$ cat src/rtl/alu_reservation_station_if.sv
// Dispatch, CDB snoop and issue signals between the scheduler and the ALU
// reservation station.
interface alu_reservation_station_if #(
  parameter int unsigned DEPTH  = 4,
  parameter int unsigned TAG_W  = 3,
  parameter int unsigned DATA_W = 16
);
  localparam int unsigned OCC_W = $clog2(DEPTH + 1);

  logic              disp_valid;
  logic              disp_ready;
  logic [3:0]        disp_alu_op;
  logic [DATA_W-1:0] disp_src1_val;
  logic              disp_src1_rdy;
  logic [TAG_W-1:0]  disp_src1_tag;
  logic [DATA_W-1:0] disp_src2_val;
  logic              disp_src2_rdy;
  logic [TAG_W-1:0]  disp_src2_tag;
  logic [TAG_W-1:0]  disp_dst_tag;
  logic              cdb_valid;
  logic [TAG_W-1:0]  cdb_tag;
  logic [DATA_W-1:0] cdb_value;
  logic              issue_valid;
  logic              issue_ready;
  logic [DATA_W-1:0] issue_op1;
  logic [DATA_W-1:0] issue_op2;
  logic [3:0]        issue_alu_op;
  logic [TAG_W-1:0]  issue_dst_tag;
  logic [OCC_W-1:0]  occupancy;

  modport master (
    output disp_valid, disp_alu_op, disp_src1_val, disp_src1_rdy, disp_src1_tag,
           disp_src2_val, disp_src2_rdy, disp_src2_tag, disp_dst_tag,
           cdb_valid, cdb_tag, cdb_value, issue_ready,
    input  disp_ready, issue_valid, issue_op1, issue_op2, issue_alu_op,
           issue_dst_tag, occupancy
  );

  modport slave (
    input  disp_valid, disp_alu_op, disp_src1_val, disp_src1_rdy, disp_src1_tag,
           disp_src2_val, disp_src2_rdy, disp_src2_tag, disp_dst_tag,
           cdb_valid, cdb_tag, cdb_value, issue_ready,
    output disp_ready, issue_valid, issue_op1, issue_op2, issue_alu_op,
           issue_dst_tag, occupancy
  );
endinterface

$ cat src/rtl/alu_reservation_station.sv
// Age-ordered collapsing reservation station feeding the 16-bit ALU through a
// registered issue stage; pending operands are captured by snooping the CDB.
module alu_reservation_station #(
  parameter int unsigned DEPTH  = 4,
  parameter int unsigned TAG_W  = 3,
  parameter int unsigned DATA_W = 16
) (
  input logic                    clk,
  input logic                    rst,
  alu_reservation_station_if.slave bus
);
  localparam int unsigned OCC_W = $clog2(DEPTH + 1);
  localparam logic [OCC_W-1:0] FULL = OCC_W'(DEPTH);

  typedef struct packed {
    logic              valid;
    logic [3:0]        alu_op;
    logic [TAG_W-1:0]  dst_tag;
    logic              rdy1;
    logic [TAG_W-1:0]  tag1;
    logic [DATA_W-1:0] val1;
    logic              rdy2;
    logic [TAG_W-1:0]  tag2;
    logic [DATA_W-1:0] val2;
  } entry_t;

  entry_t            ent     [DEPTH];
  entry_t            snooped [DEPTH];
  entry_t            ent_nxt [DEPTH];
  entry_t            sel_ent;
  entry_t            new_ent;
  logic [OCC_W-1:0]  occ;
  logic [OCC_W-1:0]  occ_after;
  logic              found;
  int unsigned       sel;
  logic              accept;
  logic              load;

  logic              issue_valid;
  logic [DATA_W-1:0] issue_op1;
  logic [DATA_W-1:0] issue_op2;
  logic [3:0]        issue_alu_op;
  logic [TAG_W-1:0]  issue_dst_tag;

  assign bus.disp_ready    = (occ < FULL);
  assign bus.occupancy     = occ;
  assign bus.issue_valid   = issue_valid;
  assign bus.issue_op1     = issue_op1;
  assign bus.issue_op2     = issue_op2;
  assign bus.issue_alu_op  = issue_alu_op;
  assign bus.issue_dst_tag = issue_dst_tag;

  assign accept    = bus.disp_valid && bus.disp_ready;
  assign load      = (!issue_valid || bus.issue_ready) && found;
  assign occ_after = occ - OCC_W'(load);

  // Oldest eligible entry, judged on registered ready bits only.
  always_comb begin
    found   = 1'b0;
    sel     = 0;
    sel_ent = '0;
    for (int unsigned i = 0; i < DEPTH; i++) begin
      if (!found && ent[i].valid && ent[i].rdy1 && ent[i].rdy2) begin
        found   = 1'b1;
        sel     = i;
        sel_ent = ent[i];
      end
    end
  end

  always_comb begin
    new_ent         = '0;
    new_ent.valid   = 1'b1;
    new_ent.alu_op  = bus.disp_alu_op;
    new_ent.dst_tag = bus.disp_dst_tag;
    new_ent.tag1    = bus.disp_src1_tag;
    new_ent.tag2    = bus.disp_src2_tag;
    new_ent.rdy1    = bus.disp_src1_rdy;
    new_ent.val1    = bus.disp_src1_val;
    new_ent.rdy2    = bus.disp_src2_rdy;
    new_ent.val2    = bus.disp_src2_val;
    if (!bus.disp_src1_rdy && bus.cdb_valid && bus.cdb_tag == bus.disp_src1_tag) begin
      new_ent.rdy1 = 1'b1;
      new_ent.val1 = bus.cdb_value;
    end
    if (!bus.disp_src2_rdy && bus.cdb_valid && bus.cdb_tag == bus.disp_src2_tag) begin
      new_ent.rdy2 = 1'b1;
      new_ent.val2 = bus.cdb_value;
    end
  end

  // Snoop first, then collapse over the issued slot, then append the dispatch.
  always_comb begin
    for (int unsigned i = 0; i < DEPTH; i++) begin
      snooped[i] = ent[i];
      if (ent[i].valid && bus.cdb_valid) begin
        if (!ent[i].rdy1 && ent[i].tag1 == bus.cdb_tag) begin
          snooped[i].rdy1 = 1'b1;
          snooped[i].val1 = bus.cdb_value;
        end
        if (!ent[i].rdy2 && ent[i].tag2 == bus.cdb_tag) begin
          snooped[i].rdy2 = 1'b1;
          snooped[i].val2 = bus.cdb_value;
        end
      end
    end
    for (int unsigned i = 0; i < DEPTH; i++) begin
      ent_nxt[i] = snooped[i];
    end
    if (load) begin
      for (int unsigned i = 0; i + 1 < DEPTH; i++) begin
        if (i >= sel) ent_nxt[i] = snooped[i + 1];
      end
      ent_nxt[DEPTH-1] = '0;
    end
    if (accept) begin
      for (int unsigned i = 0; i < DEPTH; i++) begin
        if (32'(occ_after) == i) ent_nxt[i] = new_ent;
      end
    end
  end

  always_ff @(posedge clk) begin
    if (rst) begin
      for (int unsigned i = 0; i < DEPTH; i++) ent[i] <= '0;
      occ           <= '0;
      issue_valid   <= 1'b0;
      issue_op1     <= '0;
      issue_op2     <= '0;
      issue_alu_op  <= '0;
      issue_dst_tag <= '0;
    end else begin
      for (int unsigned i = 0; i < DEPTH; i++) ent[i] <= ent_nxt[i];
      occ <= occ + OCC_W'(accept) - OCC_W'(load);
      if (load) begin
        issue_valid   <= 1'b1;
        issue_op1     <= sel_ent.val1;
        issue_op2     <= sel_ent.val2;
        issue_alu_op  <= sel_ent.alu_op;
        issue_dst_tag <= sel_ent.dst_tag;
      end else if (bus.issue_ready) begin
        issue_valid <= 1'b0;
      end
    end
  end
endmodule

$ cat src/flat_wrapper.sv
// flat-port wrapper written by rule: the top's interface ports become plain ports
module alu_reservation_station_flat 
#(
  parameter int unsigned DEPTH  = 4,
  parameter int unsigned TAG_W  = 3,
  parameter int unsigned DATA_W = 16
)
  (clk, rst, bus_disp_valid, bus_disp_alu_op, bus_disp_src1_val, bus_disp_src1_rdy, bus_disp_src1_tag, bus_disp_src2_val, bus_disp_src2_rdy, bus_disp_src2_tag, bus_disp_dst_tag, bus_cdb_valid, bus_cdb_tag, bus_cdb_value, bus_issue_ready, bus_disp_ready, bus_issue_valid, bus_issue_op1, bus_issue_op2, bus_issue_alu_op, bus_issue_dst_tag, bus_occupancy);
  alu_reservation_station_if #(.DEPTH(DEPTH), .TAG_W(TAG_W), .DATA_W(DATA_W)) bus_i ();
  input logic clk;
  input logic rst;
  input wire logic [$bits(bus_i.disp_valid)-1:0] bus_disp_valid;
  input wire logic [$bits(bus_i.disp_alu_op)-1:0] bus_disp_alu_op;
  input wire logic [$bits(bus_i.disp_src1_val)-1:0] bus_disp_src1_val;
  input wire logic [$bits(bus_i.disp_src1_rdy)-1:0] bus_disp_src1_rdy;
  input wire logic [$bits(bus_i.disp_src1_tag)-1:0] bus_disp_src1_tag;
  input wire logic [$bits(bus_i.disp_src2_val)-1:0] bus_disp_src2_val;
  input wire logic [$bits(bus_i.disp_src2_rdy)-1:0] bus_disp_src2_rdy;
  input wire logic [$bits(bus_i.disp_src2_tag)-1:0] bus_disp_src2_tag;
  input wire logic [$bits(bus_i.disp_dst_tag)-1:0] bus_disp_dst_tag;
  input wire logic [$bits(bus_i.cdb_valid)-1:0] bus_cdb_valid;
  input wire logic [$bits(bus_i.cdb_tag)-1:0] bus_cdb_tag;
  input wire logic [$bits(bus_i.cdb_value)-1:0] bus_cdb_value;
  input wire logic [$bits(bus_i.issue_ready)-1:0] bus_issue_ready;
  output wire logic [$bits(bus_i.disp_ready)-1:0] bus_disp_ready;
  output wire logic [$bits(bus_i.issue_valid)-1:0] bus_issue_valid;
  output wire logic [$bits(bus_i.issue_op1)-1:0] bus_issue_op1;
  output wire logic [$bits(bus_i.issue_op2)-1:0] bus_issue_op2;
  output wire logic [$bits(bus_i.issue_alu_op)-1:0] bus_issue_alu_op;
  output wire logic [$bits(bus_i.issue_dst_tag)-1:0] bus_issue_dst_tag;
  output wire logic [$bits(bus_i.occupancy)-1:0] bus_occupancy;
  assign bus_i.disp_valid = bus_disp_valid;
  assign bus_i.disp_alu_op = bus_disp_alu_op;
  assign bus_i.disp_src1_val = bus_disp_src1_val;
  assign bus_i.disp_src1_rdy = bus_disp_src1_rdy;
  assign bus_i.disp_src1_tag = bus_disp_src1_tag;
  assign bus_i.disp_src2_val = bus_disp_src2_val;
  assign bus_i.disp_src2_rdy = bus_disp_src2_rdy;
  assign bus_i.disp_src2_tag = bus_disp_src2_tag;
  assign bus_i.disp_dst_tag = bus_disp_dst_tag;
  assign bus_i.cdb_valid = bus_cdb_valid;
  assign bus_i.cdb_tag = bus_cdb_tag;
  assign bus_i.cdb_value = bus_cdb_value;
  assign bus_i.issue_ready = bus_issue_ready;
  assign bus_disp_ready = bus_i.disp_ready;
  assign bus_issue_valid = bus_i.issue_valid;
  assign bus_issue_op1 = bus_i.issue_op1;
  assign bus_issue_op2 = bus_i.issue_op2;
  assign bus_issue_alu_op = bus_i.issue_alu_op;
  assign bus_issue_dst_tag = bus_i.issue_dst_tag;
  assign bus_occupancy = bus_i.occupancy;
  alu_reservation_station #(.DEPTH(DEPTH), .TAG_W(TAG_W), .DATA_W(DATA_W)) u_core (.clk(clk), .rst(rst), .bus(bus_i));
endmodule
$ cat config.mk
export PLATFORM = asap7
export DESIGN_NAME = alu_reservation_station_flat
export DESIGN_NICKNAME = d
export VERILOG_FILES = /design/src/rtl/alu_reservation_station_if.sv /design/src/rtl/alu_reservation_station.sv /design/src/flat_wrapper.sv
export SDC_FILE = /design/constraint.sdc
export NUM_CORES = 1
export LEC_CHECK = 0
export ABC_AREA = 1
export BUFFER_PORTS_ARGS = -buffer_cell BUFx2_ASAP7_75t_R
export CELL_PAD_IN_SITES_DETAIL_PLACEMENT = 0
export CELL_PAD_IN_SITES_GLOBAL_PLACEMENT = 1
export CORE_ASPECT_RATIO = 0.8
export CORE_UTILIZATION = 44
export CORNER = BC
export CTS_CLUSTER_DIAMETER = 50
export DETAILED_ROUTE_END_ITERATION = 6
export GPL_ROUTABILITY_DRIVEN = 0
export PLACE_DENSITY = 0.87
export SYNTH_ARGS = -nofsm -noshare
export SYNTH_HDL_FRONTEND = slang
export SYNTH_SLANG_ARGS = --single-unit
$ cat constraint.sdc
# times in ps, capacitances in fF
create_clock -name clk -period 261 [get_ports clk]
set_input_delay 13.05 -clock clk [delete_from_list [all_inputs] [get_ports clk]]
set_output_delay 13.05 -clock clk [all_outputs]
set_load 2 [all_outputs]
==> results by group, run 1 <==
Global routing
  – Top Usage Layer GRT: M2
  – Vias in the first global route: 17700
  – GRT M3 Usage: 24.7%
  – M2 Use GR: 28.9%
  – Largest net degree at the start of global routing: 67
  – All-Layer GR Usage: between 10% and 20%
  – Routing usage on M4: 2.27%
  – GRT overflow: 0
  – First-pass GRT wire length: 9820 um

Power and ir drop
  – Sequential Power Share: between 30% and 40%
  – Leak: 185 nW
  – IR drop worst, VDD: between 0.006 and 0.007 V
  – NetSw: 1.55 mW
  – Sw frac: 35.2%
  – Clock share of power: 25.5%
  – P_int: 2.86 mW
  – Final total power: ~4.4 mW
  – PD cells: ~16000 nW/um^2
  – Logic pwr share: 35.5%

Worst setup path
  – CP startpoint: u_core.ent[1][39]$_SDFF_PP0_
  – Critical R2R Capture: u_core.bus.issue_op2[1]$_SDFFE_PP0P_
  – Flop2flop setup slack: between 3 and 4 ps
  – Critical Path RT: around 310 ps
  – Crit-path cells: NOR2x1, NAND2x1, NAND2x2, OAI21x1, BUFx3, BUFx3, NAND2x1, BUFx4f, OA211x2, AOI221x1
  – Crit-path leading delay family: compound AO/OA/AOI/OAI gates
  – CP Max Fanout: 19
  – Worst path max stage delay: 48 ps
  – Cells on worst reg2reg path: 10
  – Setup CP Type: flip-flop to flip-flop
  – Crit Reg-Reg Startpoint: u_core.ent[1][39]$_SDFF_PP0_
  – Crit path buf inv count: 3
  – Worst Setup Start Kind: flip-flop
  – Critical Path End Type: flip-flop
  – Crit path DAT: 307 ps
  – CP max stage cell: DFFHQNx1

Timing
  – Hold_ws: roughly 1.3 ps
  – Clock Skews: between 7 and 8 ps
  – RSZ-0062 raised after global routing: true
  – Period utilisation layout: a little over nine tenths
  – Final hold violation count: 0
  – Max Clock Freq: between 3000 and 4000 MHz
  – Total negative slack: 0 ps
  – Worst Max-Slew Pin Slew: 123 ps
  – Slew Limit Headroom: 61.6%
  – Fin crit period: around 260 ps
  – Final setup vio count: 0
  – Final slew viol count: 0

Floorplan
  – Initial Util: 44.5%
  – Core Region: 546 um^2
  – Die Area: 651 um^2
  – I/O pins: approximately 120
  – Row Count: 77
  – Die Y-Extent: approximately 23 um
  – Die W: 28.3 um

Layout
  – Layout Utilization: 50.9%
  – Most frequent cells in the layout: BUFx2, INVx1, OAI21x1
  – Nets: 2403
  – Share of cells above drive strength 1: 27.9%
  – Syn-to-layout area delta: 14.2%
  – # diodes: 0
  – Commonest non-fill, non-tap cell in the layout: BUFx2

Placed design
  – PortBufs: 114
  – Hpwl dp: 4500 um

Clocking
  – CTS tree: built
  – Clk Latency, worst-skew pair: 65 ps
  – Root Buffer: BUFx8
  – CTS Buf Count: 14
  – H-Tree Depth: 1
  – Clock sink total: ~240
  – Longest Clk Path Bufs: 3
  – Clock transition at path regs: ~17 ps

Routing
  – DR DRC count: 0
  – Vias per cell: 7.76
  – Via Count: between 15000 and 20000
  – Total Wirelength: 6570 um
  – Pre-antenna DRT Iters: 4
  – DR WL/cell: 2.60 um
  – Initial DRC count: approximately 270
  – Final ANT Viol Nets: 0

Min path
  – Hold depth: 6
  – Worst min path class: input port to flip-flop
  – Hold Crit Start: bus_disp_src2_val[4]
  – Worst Hold Path EP: u_core.ent[1][4]$_SDFF_PP0_

Flow run
  – Max-Cap Viols: 0

Logic synthesis
  – Synth Instances: slightly above 2000
  – Synth Flop Type: DFFHQNx1
  – Synth Register Bits: about 240
  – Yosys cell types: 35
  – Average size of a mapped cell: ~0.12 um^2
  – Net Count, Synth: 2149
  – Yosys warnings: 1
  – Sequential fraction of the synthesis area: 28.2%
  – Async S/R FF share, synth: 0%
  – Post-Syn Area: approximately 240 um^2

Outcome
  – Status: complete, no violations
==> power groups by stage <==
stage               Sequential [mW]  Combinational (mW)  Clock (mW)
global route                   1.72                1.62        1.16
global placement               1.76                1.43           0
floorplan                      1.75                1.24           0
detailed placement             1.77                1.44           0
finish                         1.72                1.57        1.13
CTS                            1.72                1.50        1.12
==> tightest hold or removal path, delay by kind of cell <==
kind                   cells  cell delay [ps]
AOI/OAI and AO/OA          2               25
buffers and inverters      3               35
and+or+nand+nor            1                6
==> per-layer routing <==
metal	vias up	routed length, um	part of all wire (%)
M3	1402	3230	49
M2	10800	2390	36
M5	2	111	1.7
M4	124	842	13
M7	-	0	0
M1	7339	-	-
M6	0	3	0.046
==> Yosys cell counts, types with 2 or more instances <==
master / n / share of area, %
XNOR2x2: 9 / 0.59
NOR2x1: 258 / 9.3
NOR3x1: 18 / 1.2
AOI22x1: 29 / 1.7
BUFx2: 136 / 4.1
NAND3x1: 35 / 2.3
AND2x2: 47 / 1.7
AO21x1: 137 / 4.9
AO32x1: 13 / 0.62
OA21x2: 102 / 4.3
BUFx6f: 4 / 0.24
OR4x1: 5 / 0.21
INVx1: 271 / 4.9
BUFx3: 17 / 0.61
INVx2: 2 / 0.048
AND3x1: 24 / 0.86
AOI21x1: 203 / 9.7
DFFHQNx1: 235 / 28
XOR2x2: 17 / 1.1
OA211x2: 27 / 1.3
OAI21x1: 254 / 12
AOI221x1: 24 / 2.0
AND4x1: 5 / 0.21
NAND2x1: 194 / 7.0
==> area by class of cell <==
class                   instances  area (um^2)
fillers                      2815          268
multi-input cells            1410          151
flip-flops and latches        235         68.6
repair buffers                397         33.8
inverters                     273         12.0
clock buffers                  22         5.66
well taps                     193         5.63
clock inverters                 1        0.350
==> metrics by stage <==
| step | instance area [um^2] | worst slack [ps] | instances |
|---|---|---|---|
| 2_1_floorplan | 244 | -7.92 | 2077 |
| 3_3_place_gp | 257 | 8.78 | 2334 |
| 3_5_place_dp | 257 | 3.31 | 2334 |
| 4_1_cts | 274 | 1.83 | 2512 |
| 5_1_grt | 277 | -1.95 | 2531 |
| 6_report | 277 | 3.47 | 2531 |
==> registers in the layout, summed over array words and instances (netlist names) <==
register / cells
u_core.bus.issue_op2: 16
u_core.bus.issue_alu_op: 4
u_core.bus.issue_dst_tag: 3
u_core.bus.issue_op1: 16
u_core.bus.occupancy: 3
u_core.bus.issue_valid: 1
u_core.ent: 192
==> worst max-delay path by stage <==
stage | end | depth (start not counted) | slack [ps]
2_1_floorplan | u_core.ent[1][29]$_SDFF_PP0_ | 11 | -8
3_3_place_gp | u_core.ent[0][3]$_SDFF_PP0_ | 10 | 9
3_5_place_dp | u_core.ent[0][7]$_SDFF_PP0_ | 10 | 3
4_1_cts | u_core.ent[0][7]$_SDFF_PP0_ | 11 | 2
5_1_grt | u_core.bus.issue_alu_op[1]$_SDFFE_PP0P_ | 10 | -2
6_report | u_core.bus.issue_op2[1]$_SDFFE_PP0P_ | 10 | 3
==> cells by family after synthesis <==
| family | count (synthesis) | synth area share [%] |
|---|---|---|
| flip-flops | 235 | 28.2 |
| buffers and inverters | 432 | 9.95 |
| AND/OR/NAND/NOR | 592 | 23.1 |
| XOR/XNOR | 26 | 1.72 |
| adder cells (fa/ha/maj) | 1 | 0.0840 |
| AO/OA/AOI/OAI | 791 | 37.0 |
==> repair_timing <==
item	4_1_cts	5_1_grt
hold endpoints to repair	192	1
setup buffers	0	16
hold buffers	155	1
setup endpoints to repair	0	107
gates resized for setup	0	26
No activity file was read; power rests on OpenSTA's default activity.
==> inputs of run 2 (changes only) <==
- CTS_BUF_LIST: unset -> BUFx8_ASAP7_75t_R BUFx16f_ASAP7_75t_R
==> run 2 against run 1 <==
The run now ends with negative setup slack unresolved. Core utilization fell by 0.088 points. Sequential power barely moved. Die area did not move. Hold slack improved by 0.23 ps. Largest cell class unchanged. Largest power group unchanged.
==> results by group, run 2 (synthesis gave the netlist of run 1 again) <==
Outcome
  – Status: complete, but fails checks (was complete, no violations)
  – Failing checks: negative setup slack

Clocking
  – Clock sink total: 235 (unchanged)
  – H-Tree Depth: 1 (unchanged)
  – CTS tree: built (unchanged)
  – Longest Clk Path Bufs: 3 (unchanged)
  – Clock transition at path regs: 17 ps (about the same)
  – Clk Latency, worst-skew pair: 65 ps (about the same)
  – CTS Buf Count: 14 (unchanged)
  – Root Buffer: BUFx8 (unchanged)

Layout
  – Largest Register: u_core.ent (unchanged)
  – Nets: 2402 (was 2403)
  – Layout Utilization: 50.8% (was 50.9%)
  – Fin area: 277 um^2 (about the same)
  – Largest regs: u_core.ent x192, u_core.bus.issue_op1 x16, u_core.bus.issue_op2 x16 (unchanged)
  – Most frequent cells in the layout: INVx1, BUFx2, OAI21x1 (was BUFx2, INVx1, OAI21x1)
  – Max reg flops: 192 (unchanged)
  – Syn-to-layout area delta: 14.0% (was 14.2%)
  – Fill cells: 2810 (was 2815)
  – # diodes: 0 (unchanged)
  – Share of cells above drive strength 1: 27.9% (about the same)

Floorplan
  – Die Y-Extent: 23.0 um (unchanged)
  – Initial Util: 44.5% (unchanged)
  – Row Count: 77 (unchanged)
  – I/O pins: 115 (unchanged)
  – Die W: 28.3 um (unchanged)
  – Die Area: 651 um^2 (unchanged)
  – Core Region: 546 um^2 (unchanged)

Global routing
  – Largest net degree at the start of global routing: 67 (unchanged)
  – First-pass GRT wire length: 9790 um (was 9820 um)
  – GRT overflow: 0 (unchanged)
  – All-Layer GR Usage: 11.8% (about the same)
  – Vias in the first global route: 17700 (about the same)

Routing
  – M3 wire length: 3220 um (was 3230 um)
  – Total Wirelength: 6560 um (was 6570 um)
  – WL M4: 834 um (was 842 um)
  – Initial DRC count: 264 (was 265)
  – Top layer in use: M5 (was M6)
  – DR WL/cell: 2.59 um (was 2.60 um)
  – Pre-antenna DRT Iters: 4 (unchanged)
  – Vias per cell: 7.81 (was 7.76)
  – Final ANT Viol Nets: 0 (unchanged)
  – Via Count: 19800 (was 19600)
  – Routed length on M2: 2400 um (was 2390 um)
  – DR DRC count: 0 (unchanged)

Timing
  – Period utilisation layout: 103% (was 98.7%)
  – Clock Skews: 7.05 ps (was 7.20 ps)
  – Final WS setup: -9.02 ps (was 3.47 ps)
  – Total negative slack: -23.9 ps (was 0 ps)
  – Final hold violation count: 0 (unchanged)
  – RSZ-0062 raised after global routing: true (unchanged)
  – Slew Limit Headroom: 55.6% (was 61.6%)
  – Worst Max-Slew Pin Slew: 142 ps (was 123 ps)
  – Max Clock Freq: 3700 MHz (was 3880 MHz)
  – Final slew viol count: 0 (unchanged)
  – Fin crit period: 270 ps (was 258 ps)
  – Hold_ws: 1.53 ps (was 1.30 ps)
  – Final setup vio count: 7 (was 0)

Power and ir drop
  – PD cells: 15700 nW/um^2 (was 15900 nW/um^2)
  – IR drop worst, VDD: 0.00679 V (was 0.00690 V)
  – Leak: 185 nW (about the same)

Worst setup path
  – Crit path DAT: 321 ps (was 307 ps)
  – Crit-path leading delay family: simple AND/OR/NAND/NOR gates (was compound AO/OA/AOI/OAI gates)
  – CP max stage cell: DFFHQNx1 (unchanged)
  – Crit-path cells: NOR2x1, NAND2x1, NAND2x2, OAI21x1, NAND3x1, NAND3x1, NOR2x2, BUFx12f, NOR2x1, NOR2x1, AOI21x1 (was NOR2x1, NAND2x1, NAND2x2, OAI21x1, BUFx3, BUFx3, NAND2x1, BUFx4f, OA211x2, AOI221x1)
  – Critical Path End Type: flip-flop (unchanged)
  – Crit path buf inv count: 1 (was 3)
  – Critical Path RT: 312 ps (was 310 ps)
  – Cells on worst reg2reg path: 11 (was 10)
  – Worst path max stage delay: 48 ps (about the same)
  – Most used cell, CP: NOR2x1
  – CP Max Fanout: 24 (was 19)
  – Cell depth of the worst setup path: 11 (was 10)
  – Setup CP Type: flip-flop to flip-flop (unchanged)
  – Worst Setup Start Kind: flip-flop (unchanged)

Min path
  – Hold depth: 6 (unchanged)
  – Worst min path class: input port to flip-flop (unchanged)

Placed design
  – Hpwl dp: 4500 um (unchanged)
  – DP Worst Slack: 3.31 ps (unchanged)
  – Area after DPL: 257 um^2 (unchanged)
  – PortBufs: 114 (unchanged)

Flow run
  – Max-Cap Viols: 0 (unchanged)
-- run 2: cell count changes in the layout (fill, tap and decap cells not counted), moves of 2 or more --
cell / before / now
INVx1: 267 / 269
BUFx12: 2 / 0
BUFx4f: 6 / 3
BUFx2: 271 / 269
INVx2: 5 / 7
BUFx8: 3 / 5
-- run 2: repair_timing --
| action | CTS | global route |
|---|---|---|
| setup endpoints to repair | 0 | 112 |
| resized for setup | 0 | 29 |
| setup buffers | 0 | 15 |
| endpoints found under the hold margin | 192 | 1 |
| hold buffers | 155 | 1 |
-- run 2: metal layers --
metal	vias to the layer above	GRT usage, %
M5	0	1.22
M2	10900	28.9
M7	-	0
M1	7336	-
M3	1420	24.6
M6	0	0
M4	129	2.26
-- run 2: layout make-up --
type,instances,area (um^2),area share [%]
clock inverters,5,0.554,0.200
inverters,273,12.0,4.35
multi-input cells,1410,152,54.7
clock buffers,18,5.04,1.82
well taps,193,5.63,2.03
flip-flops and latches,235,68.6,24.7
repair buffers,396,33.6,12.1
-- run 2: worst paths after layout --
check	startpoint	to	slack, ps
setup / recovery	u_core.ent[1][39]$_SDFF_PP0_	u_core.ent[0][28]$_SDFF_PP0_	-9
hold / removal	bus_disp_src2_val[4]	u_core.ent[1][4]$_SDFF_PP0_	2
setup reg to reg	u_core.ent[1][39]$_SDFF_PP0_	u_core.ent[0][28]$_SDFF_PP0_	-9
hold reg to reg	u_core.bus.issue_op1[11]$_SDFFE_PP0P_	u_core.bus.issue_op1[11]$_SDFFE_PP0P_	43
-- run 2: worst min-delay path: cells and delay by family --
kind / cells / cell delay (ps)
buffers and inverters: 3 / 35
AOI/OAI and AO/OA: 2 / 25
and+or+nand+nor: 1 / 6
-- run 2: stage by stage --
step,power (mW),cells
global placement,3.19,2334
detailed placement,3.21,2334
floorplan,2.99,2077
global route,4.44,2530
CTS,4.28,2512
finish,4.35,2530
-- run 2: report_power, final --
part | switching, mW | leakage, nW | internal (mW)
logic | 0.944 | 141 | 0.617
registers | 0.0872 | 38.6 | 1.63
clock network | 0.517 | 5.27 | 0.550
==> inputs of run 3 (changes only) <==
- REMOVE_ABC_BUFFERS: unset -> 1
- SKIP_LAST_GASP: unset -> 1
==> run 3 against run 2 <==
Total power fell by 1.6%. First-iteration DRC count rose by 14%. Combinational power barely moved. The run ends with max-slew violations, negative setup slack unresolved. Fmax rose by 3.0%. Register-to-register slack improved by 8 ps. Clock skew fell by 0.21 ps. Critical endpoint is now u_core.ent[0][32]$_SDFF_PP0_.
==> results by group, run 3 (synthesis gave the netlist of run 1 again) <==
Global routing
  – First-pass GRT wire length: 9750 um (was 9790 um)
  – GRT overflow: 0 (unchanged)
  – Vias in the first global route: 18100 (was 17700)
  – All-Layer GR Usage: 11.7% (was 11.8%)
  – Largest net degree at the start of global routing: 84 (was 67)

Layout
  – Share of cells above drive strength 1: 27.2% (was 27.9%)
  – Syn-to-layout area delta: 13.1% (was 14.0%)
  – Max reg flops: 192 (unchanged)
  – Largest Register: u_core.ent (unchanged)
  – Commonest non-fill, non-tap cell in the layout: BUFx2
  – Largest regs: u_core.ent x192, u_core.bus.issue_op1 x16, u_core.bus.issue_op2 x16 (unchanged)
  – Nets: 2399 (was 2402)
  – Layout Utilization: 50.4% (was 50.8%)
  – # diodes: 0 (unchanged)
  – Most frequent cells in the layout: BUFx2, INVx1, NOR2x1 (was INVx1, BUFx2, OAI21x1)
  – Fill cells: 2879 (was 2810)
  – Area occupied by multi-input gates: 151 um^2 (was 152 um^2)
  – Sequential cell area: 68.5 um^2 (was 68.6 um^2)
  – Post-route insts no fill: 2528 (was 2530)

Routing
  – Total Wirelength: 6390 um (was 6560 um)
  – Vias per cell: 7.80 (was 7.81)
  – Initial DRC count: 301 (was 264)
  – Via Count: 19700 (was 19800)
  – DR WL/cell: 2.53 um (was 2.59 um)
  – Pre-antenna DRT Iters: 4 (unchanged)
  – DR DRC count: 0 (unchanged)
  – Final ANT Viol Nets: 0 (unchanged)

Clocking
  – Root Buffer: BUFx8 (unchanged)
  – H-Tree Depth: 1 (unchanged)
  – Clock transition at path regs: 17 ps (about the same)
  – CTS tree: built (unchanged)
  – Longest Clk Path Bufs: 3 (unchanged)
  – CTS Buf Count: 14 (unchanged)
  – Clock sink total: 235 (unchanged)
  – Clk Latency, worst-skew pair: 65 ps (about the same)

Floorplan
  – Row Count: 77 (unchanged)
  – Die Y-Extent: 23.0 um (unchanged)
  – Core Region: 546 um^2 (unchanged)
  – Initial Util: 44.5% (unchanged)
  – I/O pins: 115 (unchanged)
  – Die Area: 651 um^2 (unchanged)
  – Die W: 28.3 um (unchanged)

Outcome
  – Failing checks: max-slew violations, negative setup slack (was negative setup slack)
  – Status: complete, but fails checks (unchanged)

Flow run
  – Max-Cap Viols: 0 (unchanged)

Worst setup path
  – Critical Path End Type: flip-flop (unchanged)
  – Crit Reg-Reg Startpoint: u_core.ent[1][19]$_SDFF_PP0_ (was u_core.ent[1][39]$_SDFF_PP0_)
  – CP Max Fanout: 21 (was 24)
  – CP startpoint: u_core.ent[1][19]$_SDFF_PP0_ (was u_core.ent[1][39]$_SDFF_PP0_)
  – Critical Path RT: 309 ps (was 312 ps)
  – Crit path DAT: 311 ps (was 321 ps)
  – Setup CP Type: flip-flop to flip-flop (unchanged)
  – Worst Setup Start Kind: flip-flop (unchanged)

Power and ir drop
  – Final total power: 4.28 mW (was 4.35 mW)
  – Leak: 182 nW (was 185 nW)
  – PD cells: 15600 nW/um^2 (was 15700 nW/um^2)
  – IR drop worst, VDD: 0.00593 V (was 0.00679 V)

Timing
  – Total negative slack: -1.40 ps (was -23.9 ps)
  – Clock Skews: 6.84 ps (was 7.05 ps)
  – Max Clock Freq: 3810 MHz (was 3700 MHz)
  – RSZ-0062 raised after global routing: true (unchanged)
  – Final slew viol count: 17 (was 0)
  – Hold_ws: 1.77 ps (was 1.53 ps)
  – Slew Limit Headroom: -5.38% (was 55.6%)
  – Worst Max-Slew Pin Slew: 337 ps (was 142 ps)
  – Final WS setup: -1.23 ps (was -9.02 ps)
  – Final setup vio count: 2 (was 7)
  – Fin crit period: 262 ps (was 270 ps)
  – Final hold violation count: 0 (unchanged)
  – Period utilisation layout: 100% (was 103%)

Placed design
  – PortBufs: 114 (unchanged)
  – Hpwl dp: 4320 um (was 4500 um)
  – Dpl cells: 2329 (was 2334)

Min path
  – Worst min path class: input port to flip-flop (unchanged)
  – Hold Crit Start: rst (was bus_disp_src2_val[4])
[run 3: changes by cell type in the layout (fill, tap and decap cells not counted), sizes merged]
cell	previous run	this run
INV	277	280
BUF	414	410
CKINVDC	1	0
[run 3: per-layer routing]
layer	global-route usage (%)	routed length, um	up-vias
M4	2.29	823	107
M6	0	3	0
M1	-	-	7331
M3	23.7	3060	1430
M5	1.28	110	2
M2	29.3	2390	10900
M7	0	0	-
[run 3: final cells by class]
type                            count  area share (%)
Timing Repair Buffer              393            11.9
Inverter                          273            4.37
Tap cell                          193            2.05
Multi-Input combinational cell   1410            54.9
Clock inverter                      7           0.170
Sequential cell                   235            24.9
Clock buffer                       17            1.72
[run 3: per-stage QoR]
step / setup slack, ps / cell area [um^2]
after global placement: 0.529 / 257
after floorplan: -482 / 231
after CTS: 5.87 / 274
final: -1.23 / 275
after global routing: -3.27 / 275
after detailed placement: 1.87 / 257
[run 3: what timing repair did]
item | in CTS | in global routing
hold buffers | 172 | 0
setup buffers | 0 | 3
hold endpoints to repair | 189 | 0
pin swaps | 0 | 5
resized for setup | 1 | 7
setup endpoints to repair | 1 | 76
[run 3: path summary, 6_finish.rpt]
path | endpoint | slack [ps] | cells past startpoint
min reg2reg | u_core.bus.issue_op1[5]$_SDFFE_PP0P_ | 43 | 1
min | u_core.ent[0][4]$_SDFF_PP0_ | 2 | 4
max | u_core.ent[0][32]$_SDFF_PP0_ | -1 | 12
max reg2reg | u_core.ent[0][32]$_SDFF_PP0_ | -1 | 12
[run 3: where the power goes]
part           switching (mW)  leakage, nW  total (mW)  internal, mW
registers              0.0776         38.5        1.71          1.63
clock network           0.519         4.97        1.04         0.516
logic                   0.929          139        1.53         0.604
[run 3: worst max-delay path, stage by stage, from the launching register on]
cell,delay (ps)
DFFHQNx1,42
NOR2x1,13
NAND2x1,17
NAND2x1,13
OAI21x1,19
AOI21x1,17
BUFx6f,18
NOR3x2,16
NAND2x2,11
BUFx6f,17
NOR2x1,17
NOR2x1,12
AOI21x1,9
